File: src/rtl/aes_pkg.sv
// Shared constants and types for the AES ingress block loader.
package aes_pkg;

   localparam int AES_BYTES = 16;
   localparam int BYTE_W    = 8;

   localparam logic FT_DATA = 1'b0;
   localparam logic FT_KEY  = 1'b1;

   typedef enum logic [1:0] {
      IDLE,
      LOAD_KEY,
      LOAD_DATA,
      LAUNCH
   } ldr_state_t;

endpackage

File: src/rtl/aes_byte_shifter.sv
// Byte shift register for the loader. It holds the first NBYTES-1 bytes and
// presents the full block formed with the incoming byte on the same cycle.
module aes_byte_shifter #(
   parameter int BYTE_W   = aes_pkg::BYTE_W,
   parameter int NBYTES   = aes_pkg::AES_BYTES,
   parameter bit LE_ORDER = 1'b0
) (
   input  logic                     clk,
   input  logic                     reset,
   input  logic                     clr,
   input  logic                     shift_en,
   input  logic [BYTE_W-1:0]        din,
   output logic [NBYTES*BYTE_W-1:0] shifted
);

   localparam int W  = NBYTES * BYTE_W;
   localparam int SW = W - BYTE_W;

   logic [SW-1:0] held;
   logic [SW-1:0] held_n;

   // The final byte of a block is never stored, so the completing transfer can register the block directly.
   if (LE_ORDER) begin : g_le
      assign shifted = {din, held};
      assign held_n  = shifted[W-1:BYTE_W];
   end else begin : g_be
      assign shifted = {held, din};
      assign held_n  = shifted[SW-1:0];
   end

   always_ff @(posedge clk or negedge reset) begin
      if (!reset) begin
         held <= '0;
      end else if (clr) begin
         held <= '0;
      end else if (shift_en) begin
         held <= held_n;
      end
   end

endmodule

File: src/rtl/aes_block_loader.sv
// Byte-serial framer that assembles key and plaintext blocks for the AES pipeline.
// Define AES_LOADER_LE_EN to place the first accepted byte in bits [7:0].
module aes_block_loader #(
   parameter int DATA_LEN = 128,
   parameter int KEY_LEN  = 128,
   parameter int BYTE_W   = 8
) (
   input  logic                clk,
   input  logic                reset,
   input  logic                s_valid,
   output logic                s_ready,
   input  logic [BYTE_W-1:0]   s_data,
   input  logic                s_is_key,
   input  logic                s_last,
   output logic                blk_valid,
   output logic [DATA_LEN-1:0] blk_text,
   output logic                blk_key_valid,
   output logic [KEY_LEN-1:0]  blk_key,
   output logic                key_loaded,
   output logic                err_pulse
);

   import aes_pkg::*;

   localparam int         NBYTES   = DATA_LEN / BYTE_W;
   localparam logic [3:0] LAST_IDX = 4'(NBYTES - 1);

`ifdef AES_LOADER_LE_EN
   localparam bit LE_ORDER = 1'b1;
`else
   localparam bit LE_ORDER = 1'b0;
`endif

   ldr_state_t          state, state_n;
   logic [3:0]          cnt, cnt_n;
   logic                ftype, ftype_n;
   logic                xfer;
   logic                last_byte;
   logic                shift_en;
   logic                clr;
   logic                err_n;
   logic                key_upd;
   logic                text_upd;
   logic [DATA_LEN-1:0] shifted;

   aes_byte_shifter #(
      .BYTE_W   (BYTE_W),
      .NBYTES   (NBYTES),
      .LE_ORDER (LE_ORDER)
   ) u_shifter (
      .clk      (clk),
      .reset    (reset),
      .clr      (clr),
      .shift_en (shift_en),
      .din      (s_data),
      .shifted  (shifted)
   );

   // Ready is held low while in reset so nothing looks acceptable before the block is live.
   assign s_ready       = reset && (state != LAUNCH);
   assign blk_valid     = (state == LAUNCH);
   assign blk_key_valid = (state == LAUNCH);
   assign xfer          = s_valid && (state != LAUNCH);
   assign last_byte     = (cnt == LAST_IDX);

   always_comb begin
      state_n  = state;
      cnt_n    = cnt;
      ftype_n  = ftype;
      shift_en = 1'b0;
      clr      = 1'b0;
      err_n    = 1'b0;
      key_upd  = 1'b0;
      text_upd = 1'b0;

      case (state)
         IDLE: begin
            if (xfer) begin
               shift_en = 1'b1;
               ftype_n  = s_is_key;
               cnt_n    = 4'd1;
               state_n  = s_is_key ? LOAD_KEY : LOAD_DATA;
               if (s_last) begin
                  err_n   = 1'b1;
                  clr     = 1'b1;
                  cnt_n   = '0;
                  state_n = IDLE;
               end
            end
         end

         LOAD_KEY, LOAD_DATA: begin
            if (xfer) begin
               shift_en = 1'b1;
               cnt_n    = cnt + 4'd1;
               // A data block completing before any key exists is discarded like a framing error.
               if ((s_is_key != ftype) || (s_last != last_byte) ||
                   (last_byte && (ftype == FT_DATA) && !key_loaded)) begin
                  err_n   = 1'b1;
                  clr     = 1'b1;
                  cnt_n   = '0;
                  state_n = IDLE;
               end else if (last_byte) begin
                  cnt_n = '0;
                  if (ftype == FT_KEY) begin
                     key_upd = 1'b1;
                     state_n = IDLE;
                  end else begin
                     text_upd = 1'b1;
                     state_n  = LAUNCH;
                  end
               end
            end
         end

         LAUNCH: begin
            state_n = IDLE;
         end

         default: begin
            state_n = IDLE;
         end
      endcase
   end

   always_ff @(posedge clk or negedge reset) begin
      if (!reset) begin
         state      <= IDLE;
         cnt        <= '0;
         ftype      <= FT_DATA;
         blk_text   <= '0;
         blk_key    <= '0;
         key_loaded <= 1'b0;
         err_pulse  <= 1'b0;
      end else begin
         state     <= state_n;
         cnt       <= cnt_n;
         ftype     <= ftype_n;
         err_pulse <= err_n;
         if (key_upd) begin
            blk_key    <= shifted;
            key_loaded <= 1'b1;
         end
         if (text_upd) begin
            blk_text <= shifted;
         end
      end
   end

endmodule

File: config.mk
export PLATFORM = ihp-sg13g2
export DESIGN_NAME = aes_block_loader
export DESIGN_NICKNAME = d
export VERILOG_FILES = /design/src/rtl/aes_pkg.sv /design/src/rtl/aes_byte_shifter.sv /design/src/rtl/aes_block_loader.sv
export SDC_FILE = /design/constraint.sdc
export NUM_CORES = 1
export LEC_CHECK = 0
export ABC_AREA = 1
export CAP_MARGIN = 5
export CORE_MARGIN = 20
export CORE_UTILIZATION = 46
export CTS_BUF_LIST = sg13g2_buf_8
export DETAILED_ROUTE_END_ITERATION = 6
export DONT_BUFFER_PORTS = 1
export PLACE_DENSITY = 0.62
export SKIP_CTS_REPAIR_TIMING = 1
export SLEW_MARGIN = 15
export SYNTH_ARGS = -nofsm -noshare
export SYNTH_HDL_FRONTEND = slang
export SYNTH_SLANG_ARGS = --single-unit
File: constraint.sdc
create_clock -name clk -period 1.4 [get_ports clk]
set_clock_uncertainty 0.2 [all_clocks]
set_input_delay 0.07 -clock clk [delete_from_list [all_inputs] [get_ports clk]]
set_output_delay 0.07 -clock clk [all_outputs]
set_load 0.1 [all_outputs]
==> impl_results.md, run 1 <==
- Outcome: complete, but fails checks
- Failing checks: hold timing, fanout limit, setup timing
- Antenna violations before repair: 0
- # H-tree levels: 3
- Layout area overhead: 21.3%
- Root Buffer: buf_8
- Starting density of the core: 0.467
- Seq/Total Area, Yosys: 0.605
- Placed cells: 2190
- Routed WL: 63700 microns
- Hold violation total from the final report: 97
- Cell with the most instances after synthesis: nand2_1
- Cell variety after synth: 23
- # port buffers: 0
- Fin nets: 2292
- Vias in the first global route: ~13000
- Largest net degree at the start of global routing: 387
- Crit path arrival time: 1550 ps
- Worst-skew pair later-pin latency: between 300 and 400 ps
- GR Overflow Total: 0
- Share of cells above drive strength 1: 0.231
- Die span in x: 300 microns
- Final WS setup: -162 ps
- Ys flop type: dfrbpq_1
- First DRT Iteration DRCs: about 540
- Synth cell count leaders: nand2_1 (529), dfrbpq_1 (385), nand2_2 (224)
- First-pass GRT wire length: 94900 microns
- MaxCap Viol Count: 0
- Dpl ws: -224 ps
- Rel. slew slack: 0.594
- FP Rows: 68
- CTS max path bufs: 3
- Synth Register Bits: 385
- Synth area leader: dfrbpq_1
- Crit path max fanout: 8
- Die height: about 300 microns
- Syn nets: 1818
- Synth Instances: 1805
- TritonCTS clock tree: built
- CTS buffer count: 58
- Worst reg-to-reg setup slack: -160 ps
- Final setup vio count: roughly 350
- Synth Area per Inst: approximately 17 sq um
- Crit share post-route: 1.12
- RSZ-0062 raised after global routing: yes
- Pins Over Slew Limit: 0
- Worst min path class: in2async
- Max-fanout violation count: 2
- Slew @ Worst Pin: 1020 ps
- Startpoint Class: flop
- Setup crit end kind: flop
- Max Clock Freq: 640 MHz
- Critical path required time: roughly 1400 ps
- Tmin final: 1560 ps
- Synth top area share: 0.605
- DR pass1 iterations: 4
- Worst vdd ir: 0.0253 V
- Finished Layout Cells: 2286
- TritonCTS Sinks: approximately 390
- Power per cell area: 755 nW/um^2
- Kind of critical path: reg2reg
- Routed vias/inst: ~5.7
- # diodes: 0
- Leakage Power: 2060 nW
- Top cells by area, synth: dfrbpq_1 (61%), nand2_1 (12%), nand2_2 (7.8%), nand3_1 (3.8%), o21ai_1 (3.7%)
- Hold_ws: -246 ps
- Tapcells: 0
- Routed len/inst: 27.9 microns
- I/O pin total: 274
- Synth Cell Area: 31200 sq um
- Synth warnings: 1
- Antenna-violating nets left: 0
- Post-route DRC: 0
- Vias: 13000
- DP HPWL: 47000 microns
- Die area: 90200 sq um
- Routability cong.: 0.528
- Total GRT Usage: 0.0894
- Clock transition at path regs: 30 ps
- Core area: 66700 sq um
critical path: stages, from the launching register on:
cell      delay, ps
dfrbpq_1        190
nand2_2          60
nor2_2           90
nor2b_1          70
nor2_2          100
nand3_1         140
nand2_2         110
buf_2           140
buf_8           100
buf_8            80
nand3_1         110
nand2_2          60
worst paths after layout:
check / start / to / depth (start not counted)
worst max-delay path: cnt[2] / blk_text[102] / 11
max in group asynchronous: reset / blk_key[36] / 2
worst max register to register: cnt[2] / blk_text[102] / 11
worst min register to register: blk_text[60] / blk_text[60] / 2
min in group clk: s_last / cnt[0] / 4
worst min-delay path: reset / blk_text[8] / 0
cell usage in the layout (no fill, tap or decap), types with 22 or more instances in the layout:
cell,Yosys,layout
buf_1,38,331
buf_16,13,31
buf_2,36,56
buf_4,13,22
buf_8,14,140
dfrbpq_1,385,380
inv_1,137,135
nand2_1,529,491
nand2_2,224,262
nand3_1,132,132
nor2_1,130,129
o21ai_1,128,128
area by class of cell:
cell class                      count  area [sq um]
Inverter                          139           771
Clock inverter                      2          18.1
Fill cell                        3586         28900
Multi-Input combinational cell   1167          9990
Timing Repair Buffer              528          6620
Sequential cell                   385         18900
Clock buffer                       65          1530
power by group:
part           internal, mW  switching (mW)
Combinational          2.49            2.54
Clock                  3.42            2.77
Sequential             16.6           0.699
flip-flops by register name (all words and copies together) (netlist names):
name and flops:
cnt 4, err_pulse 1, blk_key 128, key_loaded 1
ftype 1, blk_text 128, state 2, u_shifter.held 120
kinds of logic (layout without fill, tap and decap cells):
| logic type | after synthesis | in the layout | share of synthesized area |
|---|---|---|---|
| AO/OA/AOI/OAI | 135 | 135 | 0.0393 |
| XOR/XNOR | 3 | 3 | 0.00140 |
| buffers and inverters | 253 | 734 | 0.0793 |
| flip-flops | 385 | 385 | 0.605 |
| multiplexers | 1 | 1 | 0.000582 |
| AND/OR/NAND/NOR | 1028 | 1028 | 0.274 |
layer usage:
| layer | vias to the layer above | GRT usage | routed length (microns) | part of all wire |
|---|---|---|---|---|
| Metal5 | - | 0 | 0 | 0 |
| Metal4 | 0 | 0.000620 | 711 | 0.011 |
| Metal3 | 110 | 0.146 | 28900 | 0.45 |
| Metal2 | 5988 | 0.219 | 34100 | 0.53 |
| Metal1 | 6857 | - | - | - |
through the flow:
step | instance area, sq um | setup TNS [ps] | util | power (mW)
6_report | 37800 | -22940 | 0.566 | 28.5
5_1_grt | 37800 | -60140 | 0.566 | 29.5
4_1_cts | 36100 | -32810 | 0.540 | 27.5
3_5_place_dp | 34500 | -24420 | 0.517 | 21.4
3_3_place_gp | 34500 | -14150 | 0.517 | 21.3
2_1_floorplan | 31200 | 0 | - | 19.7
(Power assumes the default switching activity.)
==> inputs of run 2 (changes only) <==
--- a/config.mk
+++ b/config.mk
@@ -7,12 +7,13 @@
 export LEC_CHECK = 0
 export ABC_AREA = 1
 export CAP_MARGIN = 5
-export CORE_MARGIN = 20
-export CORE_UTILIZATION = 46
+export CELL_PAD_IN_SITES_DETAIL_PLACEMENT = 0
+export CELL_PAD_IN_SITES_GLOBAL_PLACEMENT = 2
+export CORE_UTILIZATION = 38
 export CTS_BUF_LIST = sg13g2_buf_8
 export DETAILED_ROUTE_END_ITERATION = 6
 export DONT_BUFFER_PORTS = 1
-export PLACE_DENSITY = 0.62
+export PLACE_DENSITY = 0.75
 export SKIP_CTS_REPAIR_TIMING = 1
 export SLEW_MARGIN = 15
 export SYNTH_ARGS = -nofsm -noshare
==> impl_results.md, run 2 (synthesis gave the netlist of run 1 again) <==
- Setup crit end kind: flop
- Layout area overhead: 27.1%
- DR pass1 iterations: 4
- Root Buffer: buf_8
- Failing checks: hold timing, fanout limit, setup timing
- Vias in the first global route: about 14000
- Power per cell area: around 740 nW/um^2
- Most frequent cells in the layout: nand2_1 (391), dfrbpq_1 (378), nand2_2 (362)
- Leakage Power: 2880 nW
- Crit path max fanout: 8
- # diodes: 0
- Hold violation total from the final report: 88
- DR WL Metal3: 29600 microns
- Leading cell type in the layout, fill and taps excluded: nand2_1
- FP Rows: 75
- Finished Layout Cells: 2303
- Die span in x: 321 microns
- Largest net degree at the start of global routing: 387
- Outcome: complete, but fails checks
- Area of the multi-input gates: around 10000 sq um
- First DRT Iteration DRCs: 501
- I/O pin total: between 200 and 300
- Crit path arrival time: 1510 ps
- Critical path required time: 1380 ps
- GR Overflow Total: 0
- Fin nets: 2308
- # port buffers: 0
- P_sw: 6.34 mW
- Core area: 81100 sq um
- Die area: approximately 100000 sq um
- Placed cells: approximately 2200
- MaxCap Viol Count: 0
- Wl on Metal2: 35800 microns
- Tapcells: 0
- Net Sw Frac: 0.216
- Final Power: 29.4 mW
- Routed vias/inst: between 5 and 6
- Metal4 wire length: 488 microns
- Starting density of the core: 0.384
- Post-layout util: 0.489
- Sequential power share: 0.590
- Routed len/inst: 28.6 microns
- CTS buffer count: 58
- Die height: ~320 microns
- Antenna-violating nets left: 0
- Vias: 12700
- Slew @ Worst Pin: 1090 ps
- Worst min path class: in2async
- Antenna violations before repair: 0
- CTS max path bufs: 3
- TritonCTS Sinks: between 300 and 400
- Clock transition at path regs: 30 ps
- R2R depth: 11
- RSZ-0062 raised after global routing: yes
- DP HPWL: 47900 microns
- TritonCTS clock tree: built
- Clock power share: 0.213
- Register area: 18900 sq um
- Routability cong.: 0.530
- Filler cell count: 4616
- Final WS setup: -123 ps
- Rel. slew slack: 0.564
- Final setup vio count: 369
- P_int: between 20 and 25 mW
- Worst vdd ir: 0.0230 V
- Max-fanout violation count: 2
- Tmin final: 1520 ps
- First-pass GRT wire length: around 100000 microns
- Routed WL: 65800 microns
- Power share of the combinational group: 0.197
- Max Clock Freq: 657 MHz
- Total GRT Usage: 0.0805
- Startpoint Class: input pin
- Biggest regs: blk_key (128), blk_text (128), u_shifter.held (120)
- Crit share post-route: 1.09
- Kind of critical path: in2reg
- Worst-skew pair later-pin latency: 320 ps
- Post-route DRC: 0
- Pins Over Slew Limit: 0
- # H-tree levels: 3
- Hold_ws: -149 ps
- Share of cells above drive strength 1: 0.285
[run 2: changes by cell type in the layout (fill, tap and decap cells not counted), moves of 2 or more]
cell | before | now
nand2_1 | 491 | 391
nand2_2 | 262 | 362
buf_16 | 31 | 70
buf_1 | 331 | 322
buf_8 | 140 | 133
buf_4 | 22 | 16
buf_2 | 56 | 54
dfrbpq_1 | 380 | 378
dfrbpq_2 | 5 | 7
[run 2: area by class of cell]
| cell class | instances | area share |
|---|---|---|
| clock buffer | 65 | 0.0387 |
| clock inverter | 3 | 0.000595 |
| inverter | 139 | 0.0195 |
| timing repair buffer | 544 | 0.204 |
| multi-input combinational | 1167 | 0.261 |
| sequential | 385 | 0.476 |
[run 2: worst paths after layout]
kind                         startpoint      endpoint  slack, ps
min in group clk                 s_last        cnt[0]       -110
min reg2reg                blk_text[93]  blk_text[93]         80
max                            s_is_key   blk_key[52]       -120
max reg2reg                      cnt[0]   blk_key[52]       -120
min                               reset   blk_key[59]       -150
max in group asynchronous         reset    blk_key[7]        520
[run 2: through the flow]
stage	hold WS, ps	worst slack (ps)	instance area (sq um)	setup TNS [ps]
after floorplan	-33.0	9.99	31200	0
after global placement	-10.2	-154	34600	-21620
after detailed placement	-9.86	-216	34600	-30820
after CTS	-378	-232	36200	-37520
after global routing	-126	-212	39600	-58390
final	-149	-123	39600	-26210
[run 2: power groups by stage]
| stage | clock network, mW | registers [mW] | logic [mW] |
|---|---|---|---|
| after global placement | 0 | 17.5 | 4.15 |
| after floorplan | 0 | 17.2 | 2.50 |
| after CTS | 6.35 | 17.4 | 4.19 |
| after global routing | 6.75 | 17.5 | 6.27 |
| final | 6.26 | 17.3 | 5.78 |
| after detailed placement | 0 | 17.5 | 4.17 |
[run 2: critical path, stage by stage]
cell           delay (ps)
dlygate4sd3_1         430
xnor2_1               120
nand2_1                80
nor2_2                 90
buf_2                 100
nand4_1               120
buf_4                 130
buf_8                  90
buf_8                  90
buf_2                  90
o21ai_1               100
[run 2: layer usage]
layer	vias to the layer above	track usage	share of wire
Metal1	6896	-	-
Metal3	76	0.134	0.45
Metal4	2	0.000371	0.0074
Metal5	-	0	0.000061
Metal2	5772	0.193	0.54
==> inputs of run 3 (changes only) <==
--- a/config.mk
+++ b/config.mk
@@ -9,11 +9,10 @@
 export CAP_MARGIN = 5
 export CELL_PAD_IN_SITES_DETAIL_PLACEMENT = 0
 export CELL_PAD_IN_SITES_GLOBAL_PLACEMENT = 2
-export CORE_UTILIZATION = 38
-export CTS_BUF_LIST = sg13g2_buf_8
+export CORE_UTILIZATION = 37
 export DETAILED_ROUTE_END_ITERATION = 6
 export DONT_BUFFER_PORTS = 1
-export PLACE_DENSITY = 0.75
+export PLACE_DENSITY = 0.73
 export SKIP_CTS_REPAIR_TIMING = 1
 export SLEW_MARGIN = 15
 export SYNTH_ARGS = -nofsm -noshare
==> impl_results.md, run 3 (synthesis gave the netlist of run 1 again) <==
- CTS max path bufs: 3
- Biggest regs: blk_key (128), blk_text (128), u_shifter.held (120)
- Slew @ Worst Pin: 1490 ps
- Crit path arrival time: 1540 ps
- Worst reg-to-reg setup slack: -190 ps
- TritonCTS Sinks: 385
- Vias in the first global route: 13500
- Crit path depth: 11
- Root Buffer: buf_16
- Hold_ws: -245 ps
- Clock transition at path regs: about 30 ps
- Filler cell count: 4901
- Die span in x: 325 microns
- Worst vdd ir: 0.0301 V
- GRT Metal3 Usage: 0.130
- Pins Over Slew Limit: 0
- Final setup vio count: 370
- CP peak stage delay: 210 ps
- Outcome: complete, but fails checks
- Most frequent cells in the layout: nand2_1 (524), dfrbpq_1 (381), buf_1 (329)
- I/O pin total: 274
- # port buffers: 0
- Setup crit end kind: flop
- Routability cong.: 0.526
- Tmin final: 1590 ps
- Largest net degree at the start of global routing: roughly 390
- CP startpoint: state[1]
- GR Overflow Total: 0
- First-pass GRT wire length: a little under 100000 microns
- Die height: 325 microns
- Max Clock Freq: approximately 630 MHz
- Routed len/inst: 28.3 microns
- Failing checks: hold timing, setup timing
- Max-fanout violation count: 0
- Grt Metal4 use: 0
- Routed WL: roughly 64000 microns
- R2R depth: 11
- CTS buffer count: 58
- Hold violation total from the final report: 34
- Reg2reg start: state[1]
- P_sw: between 6 and 7 mW
- Rel. slew slack: 0.404
- Critical path required time: 1350 ps
- P_int: 25.6 mW
- DP HPWL: 47700 microns
- Total GRT Usage: 0.0779
- Dpl ws: -110 ps
- Starting density of the core: 0.374
- Grt Metal2 use: 0.187
- Crit path cell chain: nand2_2, inv_4, nor2_2, inv_4, nor3_1, nand4_1, buf_2, buf_16, buf_8, buf_2, o21ai_1
- Clock power share: 0.318
- Share of cells above drive strength 1: 0.210
- Worst Path Buf+Inv: 6
- Final WS setup: -191 ps
- # H-tree levels: 3
- Core area: around 83000 sq um
- Crit path max fanout: 8
- Antenna violations before repair: 1
- Power per cell area: 839 nW/um^2
- Post-route DRC: 0
- Antenna-violating nets left: 0
- Leading cell type in the layout, fill and taps excluded: nand2_1
- Kind of critical path: reg2reg
- Layout area overhead: 23.0%
- Sequential power share: 0.540
- Routed vias/inst: roughly 5.6
- Final Power: 32.2 mW
- Net Sw Frac: 0.203
- Crit path max-delay family: buffers and inverters
- Worst min path class: in2async
- Crit share post-route: 1.14
- GRT Max-Usage Layer: Metal2
- Worst R2R End: blk_key[35]
- Tapcells: 0
- Fin nets: between 2000 and 2500
- FP Rows: 76
- Leakage Power: 3070 nW
- Die area: 106000 sq um
- Worst-skew pair later-pin latency: 290 ps
- MaxCap Viol Count: 0
- Startpoint Class: flop
- Power share of the combinational group: 0.142
- First DRT Iteration DRCs: 527
- TritonCTS clock tree: built
- Slowest cell on crit path: nand4_1
- DR pass1 iterations: 5
- Worst Setup EP: blk_key[35]
- RSZ-0062 raised after global routing: yes
- # diodes: 0
- Vias: about 13000
[run 3: cell count changes in the layout (fill, tap and decap cells not counted), moves of 7 or more]
cell,previous run,this run
buf_16,70,81
nand2_1,391,524
buf_8,133,66
buf_4,16,34
nand2_2,362,229
buf_1,322,329
[run 3: worst reg2reg max path, delay by kind of cell, from the launching register on]
kind,cells,stage delay [ps]
flip-flops,1,190
AO/OA/AOI/OAI,1,100
AND/OR/NAND/NOR,4,460
buffers and inverters,6,510
[run 3: worst min path at each step]
stage / start / end / slack, ps / cells after the start
6_report: reset / blk_text[126] / -250 / 0
5_1_grt: reset / blk_text[120] / -2 / 0
4_1_cts: s_data[0] / blk_text[0] / -350 / 2
3_5_place_dp: s_data[2] / blk_text[2] / -10 / 2
3_3_place_gp: s_data[5] / blk_text[5] / -10 / 2
2_1_floorplan: reset / blk_key[0] / -30 / 0
[run 3: area by class of cell]
cell class / count / area, sq um / share of cell area
Multi-Input combinational cell: 1167 / 9860 / 0.257
Timing Repair Buffer: 512 / 5830 / 0.152
Inverter: 139 / 771 / 0.0201
Clock buffer: 66 / 2990 / 0.0781
Clock inverter: 1 / 5.44 / 0.000142
Sequential cell: 385 / 18900 / 0.492
[run 3: power by group through the flow]
stage | clock network (mW) | registers [mW] | logic (mW)
floorplan | 0 | 17.2 | 2.50
global placement | 0 | 17.5 | 4.13
detailed placement | 0 | 17.5 | 4.15
CTS | 10.4 | 17.4 | 4.17
global route | 10.7 | 17.5 | 5.05
finish | 10.2 | 17.4 | 4.57
[run 3: per-layer routing]
metal / vias to the layer above / wire [microns] / part of all wire
Metal2: 5847 / 34300 / 0.53
Metal3: 87 / 29500 / 0.46
Metal4: 0 / 501 / 0.0078
Metal5: - / 0 / 0
Metal1: 6831 / - / -
[run 3: through the flow]
stage | setup TNS [ps] | utilization | instances | cell area [sq um]
global placement | -12130 | 0.412 | 2170 | 34300
floorplan | 0 | - | 1805 | 31200
detailed placement | -17280 | 0.412 | 2170 | 34300
CTS | -22160 | 0.448 | 2237 | 37300
global route | -77230 | 0.460 | 2270 | 38300
finish | -38520 | 0.460 | 2270 | 38300
